`src/rtl/alu_ctrl_stage.sv`:
```
// alu_ctrl_stage
// Decode-to-execute pipeline stage. It decodes ALUOp/funct into the 4-bit ALU
// operation code, selects the second operand, and registers the result across
// the ID/EX boundary with stall, flush and bubble handling. A saturating
// counter records accepted instructions that carry an unsupported R-type funct.
//
// Ports:
//   clk, reset           - clock; synchronous active-high reset
//   stall, flush         - hold ID/EX contents / load a bubble (flush wins)
//   id_valid             - ID stage holds a real instruction
//   id_aluop, id_funct   - main-control ALUOp and instruction bits [5:0]
//   id_alusrc            - 1 selects id_imm as the second operand
//   id_rs_data/rt_data   - register-file read data
//   id_imm               - sign-extended immediate
//   ex_valid             - EX holds a real instruction
//   ex_alucontrol        - ALU operation code
//   ex_in1, ex_in2       - ALU operands
//   ex_illegal           - EX instruction had an unsupported funct
//   illegal_cnt          - saturating count of accepted illegal instructions
module alu_ctrl_stage #(
    parameter int unsigned CNT_W = 8
) (
    input  logic             clk,
    input  logic             reset,
    input  logic             stall,
    input  logic             flush,
    input  logic             id_valid,
    input  logic [1:0]       id_aluop,
    input  logic [5:0]       id_funct,
    input  logic             id_alusrc,
    input  logic [31:0]      id_rs_data,
    input  logic [31:0]      id_rt_data,
    input  logic [31:0]      id_imm,
    output logic             ex_valid,
    output logic [3:0]       ex_alucontrol,
    output logic [31:0]      ex_in1,
    output logic [31:0]      ex_in2,
    output logic             ex_illegal,
    output logic [CNT_W-1:0] illegal_cnt
);

    typedef enum logic [3:0] {
        ALU_AND = 4'b0000,
        ALU_OR  = 4'b0001,
        ALU_ADD = 4'b0010,
        ALU_SUB = 4'b0110,
        ALU_SLT = 4'b0111
    } alu_op_e;

    localparam logic [CNT_W-1:0] CNT_MAX = '1;

    alu_op_e     dec_code;
    logic        dec_illegal;
    logic [31:0] sel_in2;
    logic        load_real;

    always_comb begin
        dec_code    = ALU_ADD;
        dec_illegal = 1'b0;
        unique case (id_aluop)
            2'b00: dec_code = ALU_ADD;
            2'b01: dec_code = ALU_SUB;
            2'b11: dec_code = ALU_AND;
            2'b10: begin
                case (id_funct)
                    6'b100000: dec_code = ALU_ADD;
                    6'b100010: dec_code = ALU_SUB;
                    6'b100100: dec_code = ALU_AND;
                    6'b100101: dec_code = ALU_OR;
                    6'b101010: dec_code = ALU_SLT;
                    default: begin
                        dec_code    = ALU_AND;
                        dec_illegal = 1'b1;
                    end
                endcase
            end
            default: dec_code = ALU_ADD;
        endcase
    end

    assign sel_in2   = id_alusrc ? id_imm : id_rt_data;
    // A real load is the only path that can count an illegal instruction.
    assign load_real = !flush && !stall && id_valid;

    always_ff @(posedge clk) begin
        if (reset) begin
            ex_valid      <= 1'b0;
            ex_alucontrol <= '0;
            ex_in1        <= '0;
            ex_in2        <= '0;
            ex_illegal    <= 1'b0;
            illegal_cnt   <= '0;
        end else begin
            if (flush || (!stall && !id_valid)) begin
                ex_valid      <= 1'b0;
                ex_alucontrol <= '0;
                ex_in1        <= '0;
                ex_in2        <= '0;
                ex_illegal    <= 1'b0;
            end else if (!stall) begin
                ex_valid      <= 1'b1;
                ex_alucontrol <= dec_code;
                ex_in1        <= id_rs_data;
                ex_in2        <= sel_in2;
                ex_illegal    <= dec_illegal;
            end
            if (load_real && dec_illegal && (illegal_cnt != CNT_MAX))
                illegal_cnt <= illegal_cnt + 1'b1;
        end
    end

endmodule
```
`config.mk`:
```
export PLATFORM = ihp-sg13g2
export DESIGN_NAME = alu_ctrl_stage
export DESIGN_NICKNAME = d
export VERILOG_FILES = /design/src/rtl/alu_ctrl_stage.sv
export SDC_FILE = /design/constraint.sdc
export NUM_CORES = 1
export LEC_CHECK = 0
export BUFFER_PORTS_ARGS = -buffer_cell sg13g2_buf_1
export CORE_MARGIN = 30
export CORE_UTILIZATION = 53
export CTS_CLUSTER_DIAMETER = 150
export CTS_CLUSTER_SIZE = 5
export DETAILED_ROUTE_END_ITERATION = 8
export PLACE_DENSITY = 0.88
export SLEW_MARGIN = 20
export SYNTH_ARGS = -nofsm -noshare
export SYNTH_HDL_FRONTEND = slang
export SYNTH_SLANG_ARGS = --single-unit
```
`constraint.sdc`:
```
create_clock -name clk -period 1.35 [get_ports clk]
set_input_delay 0 -clock clk [delete_from_list [all_inputs] [get_ports clk]]
set_output_delay 0 -clock clk [all_outputs]
set_load 0.02 [all_outputs]
```
==> run summary, run 1 <==
Outcome: finished, violations left
Failing checks: max-fanout violations
Design area: 10940 um^2
Syn Inst Count: 406
Setup violations, final: 0
Hold Worst Slack: 0.02366 ns
CP endpoint kind: register
Tmin final: 1.316 ns
FMAX: 0.7599 GHz
Layout area overhead: 57.40%
Count of different cell masters after synthesis: 27
Avg Cell Area, Syn: 17.12 um^2
CP Cell Sequence: dlygate4sd3_1 -> buf_1 -> nand3_1 -> dlygate4sd3_1 -> a221oi_1 -> dlygate4sd3_1
First-pass GRT wire length: 34010 um
GPL Wtd Cong: 0.6030
Pre-antenna DRT Iters: 5
Worst rel slew slack: 87.98%
DRC violations left: 0
Final WL: 23650 um
Worst Path Arrival: 1.53 ns
Global route overflow: 0
Gr usage total: 10.19%
Setup crit start: id_funct[1]
CTS tree: done
H-tree levels: 4
Post-Syn Area: 6951 um^2
Pwr per Cell Area: 491.0 nW/um^2
Number of top-level pins: 188
Sequential share of the synthesized area: 54.27%
Routed wl Metal3: 8540 um
Reg2Reg Launch Point: illegal_cnt[0]$_SDFFE_PP0P_
Worst-skew pair later-pin latency: 0.33 ns
Starting density of the core: 53.66%
Clock slew at reported path FFs: 0.03 ns
Vias per cell: 5.561
R2r endpoint: illegal_cnt[5]$_SDFFE_PP0P_
Largest net degree at the start of global routing: 17
Nets: 909
CP max FO: 5
CP required: 1.56 ns
Die H: 174.5 um
Core Area: 12950 um^2
Critical path capture point: ex_alucontrol[2]$_SDFFE_PP0N_
Max stage delay on crit path: 0.42 ns
Vias in the first global route: 4238
WL/cell: 29.56 um
Slowest cell on crit path: dlygate4sd3_1
Clock Root Buffer: buf_4
Metal4 usage: 0.9405%
Post-CTS Setup Bufs: 0
DP HPWL: 16030 um
Cell mode on critical path: dlygate4sd3_1
Number of synthesized register bits: 77
CP Class: primary input to register
Wire length on Metal4: 1526 um
Ant. Diodes: 0
Fin util: 84.45%
Die ar.: 30460 um^2
Post-cts resize count: 0
Max-fanout violation count: 1
Area after DPL: 8949 um^2
Num CTS Buffers: 17
I/O Buffers: 186
FF-to-FF setup slack: 0.27 ns
Peak supply drop: 0.009678 V
Routed Antenna Nets: 0
CTS Sinks: 77
Slew @ Worst Pin: 0.3014 ns
Fill cells: 438
Buf/Inv on CP: 4
Longest Clk Path Bufs: 2
Final Power: 5.372 mW
Kind of start point of the critical path: primary input
Clock Skews: 0.003049 ns
Die span in x: 174.5 um
Setup_tns: 0 ns
Site row count: 30
Most Used Layer, Global Route: Metal2
Share of cells above drive strength 1: 3.125%
Via count: 4449
Kind of cell adding the most delay to the critical path: buffers and inverters
Drt first-iter violations: 404
LEAKAGE: 220.8 nW
Grt Metal2 use: 29.24%
Fin. max-slew vios: 0
Max-cap violations: 0
Number of stages on the worst setup path: 6
Worst Hold Class: primary input to register
Initial antenna violation count: 0
Synth warn: 1
Tap cells: 0
Metal3 Resource Use GR: 12.59%
Metal2 wire length: 13580 um
RSZ-0062 raised after global routing: no
Final period utilization: 97.48%
Hold Vio Cnt, Final: 0
Reg2reg path depth: 4
-- layout make-up --
type / instances / area (um^2) / share of cell area, %
Sequential cell: 77 / 3772 / 34.48
Clock inverter: 3 / 16.33 / 0.1493
Timing Repair Buffer: 328 / 3268 / 29.87
Inverter: 8 / 43.55 / 0.3980
Tie cell: 78 / 566.1 / 5.174
Clock buffer: 17 / 391.9 / 3.582
Multi-Input combinational cell: 289 / 2883 / 26.35
-- synth_stat cells, drive strengths merged --
cell / n / area share, %
or2: 2 / 0.26
nor3: 8 / 1.1
nand2: 5 / 0.52
nor4: 4 / 0.94
nor2: 71 / 7.4
tielo: 1 / 0.10
nand3b: 1 / 0.18
nor2b: 37 / 4.8
a221oi: 4 / 0.84
nand3: 3 / 0.39
mux2: 34 / 8.9
nand4: 6 / 0.94
buf: 30 / 3.4
dfrbpq: 77 / 54
o21ai: 34 / 4.4
inv: 8 / 0.63
and4: 2 / 0.42
tiehi: 1 / 0.10
a21oi: 39 / 5.1
a22oi: 1 / 0.16
nand2b: 37 / 4.9
and2: 1 / 0.13
-- kinds of logic after synthesis --
group	Yosys count	share of synthesized area (%)
and+or+nand+nor	177	22.08
AOI/OAI and AO/OA	78	10.52
DFF	77	54.27
buffers and inverters	38	4.046
muxes	34	8.875
other	2	0.2088
-- per-layer routing --
layer / vias to the layer above / part of all wire [%]
Metal2: 2091 / 57
Metal3: 221 / 36
Metal4: 0 / 6.5
Metal5: - / 0
Metal1: 2137 / -
-- sequential cells by signal, indices dropped and copies added, names as in the netlist --
register       flops
ex_alucontrol      3
ex_illegal         1
ex_in1            32
ex_in2            32
ex_valid           1
illegal_cnt        8
-- power breakdown --
group | switching, mW | internal [mW] | total, mW
combinational | 0.316 | 0.367 | 0.683
clock | 0.607 | 0.898 | 1.51
sequential | 0.0217 | 3.16 | 3.18
-- worst min-delay path, cell delays in order --
cell and delay [ns]:
buf_1 0.07, buf_1 0.14, nand2_1 0.06, a21oi_1 0.06
-- cell usage in the layout, fill, tap and decap left out, types with 3 or more instances in the layout --
| cell type | n |
|---|---|
| a221oi_1 | 4 |
| buf_2 | 4 |
| tiehi | 77 |
| buf_1 | 227 |
| buf_8 | 16 |
| dlygate4sd3_1 | 97 |
| dfrbpq_1 | 77 |
| nor3_1 | 7 |
| nand4_1 | 6 |
| o21ai_1 | 34 |
| nor2b_1 | 37 |
| mux2_1 | 34 |
| inv_1 | 11 |
| nor2_1 | 71 |
| nand2_1 | 5 |
| a21oi_1 | 39 |
| nand3_1 | 3 |
| nand2b_1 | 36 |
-- stage by stage --
stage                     std cells  worst slack, ns
final                           800          0.03404
after global routing            800          0.01262
after CTS                       796           0.1425
after detailed placement        683           0.2942
after global placement          683           0.2769
after floorplan                 482           0.3979
-- worst min path at each step --
stage	from	end	slack, ns	depth (start not counted)
floorplan	id_funct[1]	ex_alucontrol[2]$_SDFFE_PP0N_	0.11	2
global placement	reset	illegal_cnt[0]$_SDFFE_PP0P_	0.18	2
detailed placement	reset	illegal_cnt[2]$_SDFFE_PP0P_	0.19	2
CTS	id_imm[25]	ex_in2[25]$_SDFFE_PP0N_	0.0002	4
global route	id_rt_data[24]	ex_in2[24]$_SDFFE_PP0N_	0.001	4
finish	stall	ex_alucontrol[0]$_SDFFE_PP0N_	0.02	4
-- timing repair --
action                                 in CTS  in global routing
endpoints found under the hold margin      64                  4
hold buffers                               93                  4
setup endpoints to repair                   0                  0
(Power assumes the default switching activity.)
==> inputs of run 2 (changes only) <==
--- a/config.mk
+++ b/config.mk
@@ -6,12 +6,14 @@
 export NUM_CORES = 1
 export LEC_CHECK = 0
 export BUFFER_PORTS_ARGS = -buffer_cell sg13g2_buf_1
+export CAP_MARGIN = 15
 export CORE_MARGIN = 30
-export CORE_UTILIZATION = 53
+export CORE_UTILIZATION = 54
+export CTS_BUF_LIST = sg13g2_buf_2
 export CTS_CLUSTER_DIAMETER = 150
 export CTS_CLUSTER_SIZE = 5
 export DETAILED_ROUTE_END_ITERATION = 8
-export PLACE_DENSITY = 0.88
+export PLACE_DENSITY = 0.9
 export SLEW_MARGIN = 20
 export SYNTH_ARGS = -nofsm -noshare
 export SYNTH_HDL_FRONTEND = slang
==> run summary, run 2 (synthesis results as in run 1) <==
Outcome: finished, violations left (unchanged)
Failing checks: max-fanout violations (unchanged)
Gr usage total: 10.63% (was 10.19%)
Most common cell after layout, fill and taps aside: buf_1 (unchanged)
DP HPWL: 16550 um (was 16030 um)
Final period utilization: 92.70% (was 97.48%)
Biggest regs: ex_in1 x32, ex_in2 x32, illegal_cnt x8 (unchanged)
Cell mode on critical path: dlygate4sd3_1 (unchanged)
Drt first-iter violations: 392 (was 404)
P_sw: 849.2 uW (was 944.8 uW)
Core Area: 12370 um^2 (was 12950 um^2)
Slew @ Worst Pin: 0.2885 ns (was 0.3014 ns)
Net Sw Frac: 18.47% (was 17.59%)
Via count: 4515 (was 4449)
Ant. Diodes: 0 (unchanged)
Setup_tns: 0 ns (unchanged)
H-tree levels: 4 (unchanged)
Reg2reg path depth: 4 (unchanged)
Max-fanout violation count: 1 (unchanged)
CP Class: primary input to register (unchanged)
Number of stages on the worst setup path: 6 (unchanged)
Worst-skew pair later-pin latency: 0.32 ns (was 0.33 ns)
Max-cap violations: 0 (unchanged)
Longest Clk Path Bufs: 2 (unchanged)
Combinational Power Share: 14.8% (was 12.7%)
First-pass GRT wire length: 35080 um (was 34010 um)
Max stage delay on crit path: 0.41 ns (was 0.42 ns)
I/O Buffers: 186 (unchanged)
WHS Path Cells: 4 (unchanged)
Nets: 902 (was 909)
Hold Worst Slack: 0.01771 ns (was 0.02366 ns)
Tap cells: 0 (unchanged)
CTS Sinks: 77 (unchanged)
Area after DPL: 8923 um^2 (was 8949 um^2)
Most frequent cells in the layout: buf_1 (226), dlygate4sd3_1 (93), dfrbpq_1 (77), tiehi (77), nor2_1 (71) (was buf_1 (227), dlygate4sd3_1 (97), dfrbpq_1 (77), tiehi (77), nor2_1 (71))
Share of cells above drive strength 1: 2.900% (was 3.125%)
Final WL: 24390 um (was 23650 um)
CTS tree: done (unchanged)
Setup violations, final: 0 (unchanged)
Fin. max-slew vios: 0 (unchanged)
Clock Skews: 0.005152 ns (was 0.003049 ns)
Hold Vio Cnt, Final: 0 (unchanged)
Worst rel slew slack: 88.49% (was 87.98%)
Final Power: 4.597 mW (was 5.372 mW)
Sequential power share: 68.7% (was 59.3%)
Design area: 10610 um^2 (was 10940 um^2)
FMAX: 0.7991 GHz (was 0.7599 GHz)
Global route overflow: 0 (unchanged)
Buf/Inv on CP: 4 (unchanged)
Die H: 173.5 um (was 174.5 um)
CP max FO: 5 (unchanged)
Num CTS Buffers: 17 (unchanged)
Routed Antenna Nets: 0 (unchanged)
DRC violations left: 0 (unchanged)
Site row count: 29 (was 30)
Number of top-level pins: 188 (unchanged)
Fin util: 85.83% (was 84.45%)
Worst Hold Class: primary input to register (unchanged)
Int Pwr: 3.748 mW (was 4.427 mW)
RSZ-0062 raised after global routing: no (unchanged)
Vias in the first global route: 4362 (was 4238)
CP Cell Sequence: dlygate4sd3_1 -> buf_1 -> nand3_1 -> dlygate4sd3_1 -> a221oi_1 -> dlygate4sd3_1 (unchanged)
Initial antenna violation count: 0 (unchanged)
LEAKAGE: 198.5 nW (was 220.8 nW)
Tmin final: 1.251 ns (was 1.316 ns)
Largest net degree at the start of global routing: 17 (unchanged)
CP endpoint kind: register (unchanged)
Clock power share: 16.5% (was 28.0%)
Worst Path Arrival: 1.46 ns (was 1.53 ns)
Post-CTS Setup Bufs: 0 (unchanged)
Clock slew at reported path FFs: 0.06 ns (was 0.03 ns)
Die span in x: 173.5 um (was 174.5 um)
WL/cell: 30.76 um (was 29.56 um)
Clock Root Buffer: buf_2 (was buf_4)
GPL Wtd Cong: 0.6056 (was 0.6030)
Kind of cell adding the most delay to the critical path: buffers and inverters (unchanged)
Pwr per Cell Area: 433.2 nW/um^2 (was 491.0 nW/um^2)
Die ar.: 30090 um^2 (was 30460 um^2)
Pre-antenna DRT Iters: 5 (unchanged)
Peak supply drop: 0.005992 V (was 0.009678 V)
Kind of start point of the critical path: primary input (unchanged)
Starting density of the core: 56.21% (was 53.66%)
Layout area overhead: 52.68% (was 57.40%)
CP required: 1.55 ns (was 1.56 ns)
Vias per cell: 5.694 (was 5.561)
Slowest cell on crit path: dlygate4sd3_1 (unchanged)
## run 2: changes by cell type in the layout (fill, tap and decap cells not counted), sizes merged
| cell | change |
|---|---|
| buf | -3 |
| dlygate4sd3 | -4 |
## run 2: final timing paths
kind                                       from                            end  slack (ns)
setup reg to reg    illegal_cnt[0]$_SDFFE_PP0P_    illegal_cnt[5]$_SDFFE_PP0P_        0.29
setup / recovery                    id_funct[1]  ex_alucontrol[2]$_SDFFE_PP0N_         0.1
hold reg to reg   ex_alucontrol[0]$_SDFFE_PP0N_  ex_alucontrol[0]$_SDFFE_PP0N_        0.31
hold / removal                   id_rt_data[20]        ex_in2[20]$_SDFFE_PP0N_        0.02
## run 2: timing repair
item | in CTS | in global routing
resized for setup | 0 | 0
hold buffers | 91 | 2
endpoints found under the hold margin | 63 | 1
## run 2: power by group through the flow
stage          Combinational, mW  Clock [mW]  Sequential [mW]
2_1_floorplan              0.248           0             3.24
3_3_place_gp               0.437           0             3.21
3_5_place_dp               0.454           0             3.21
4_1_cts                    0.632       0.748             3.16
5_1_grt                    0.730       0.851             3.15
6_report                   0.680       0.760             3.16
## run 2: worst register-to-register path, stage by stage (launching register included)
cell,delay [ns]
dfrbpq_1,0.23
nand2_1,0.10
nor3_1,0.22
nand4_1,0.18
a221oi_1,0.19
## run 2: area by class of cell
class	count	area, um^2
repair buffers	321	3177
tie cells	78	566.1
fillers	411	1753
multi-input cells	289	2883
clock buffers	17	154.2
inverters	8	43.55
flip-flops and latches	77	3772
clock inverters	3	16.33
## run 2: metrics by stage
stage	std cells	setup slack, ns
floorplan	482	0.3979
global placement	680	0.3493
detailed placement	680	0.2568
CTS	791	0.1267
global route	793	0.1065
finish	793	0.09854
## run 2: layer usage
layer | wire [um] | vias up | track usage, %
Metal5 | 3 | - | 0
Metal4 | 2233 | 2 | 1.900
Metal3 | 8697 | 282 | 13.05
Metal2 | 13460 | 2109 | 29.67
Metal1 | - | 2122 | -
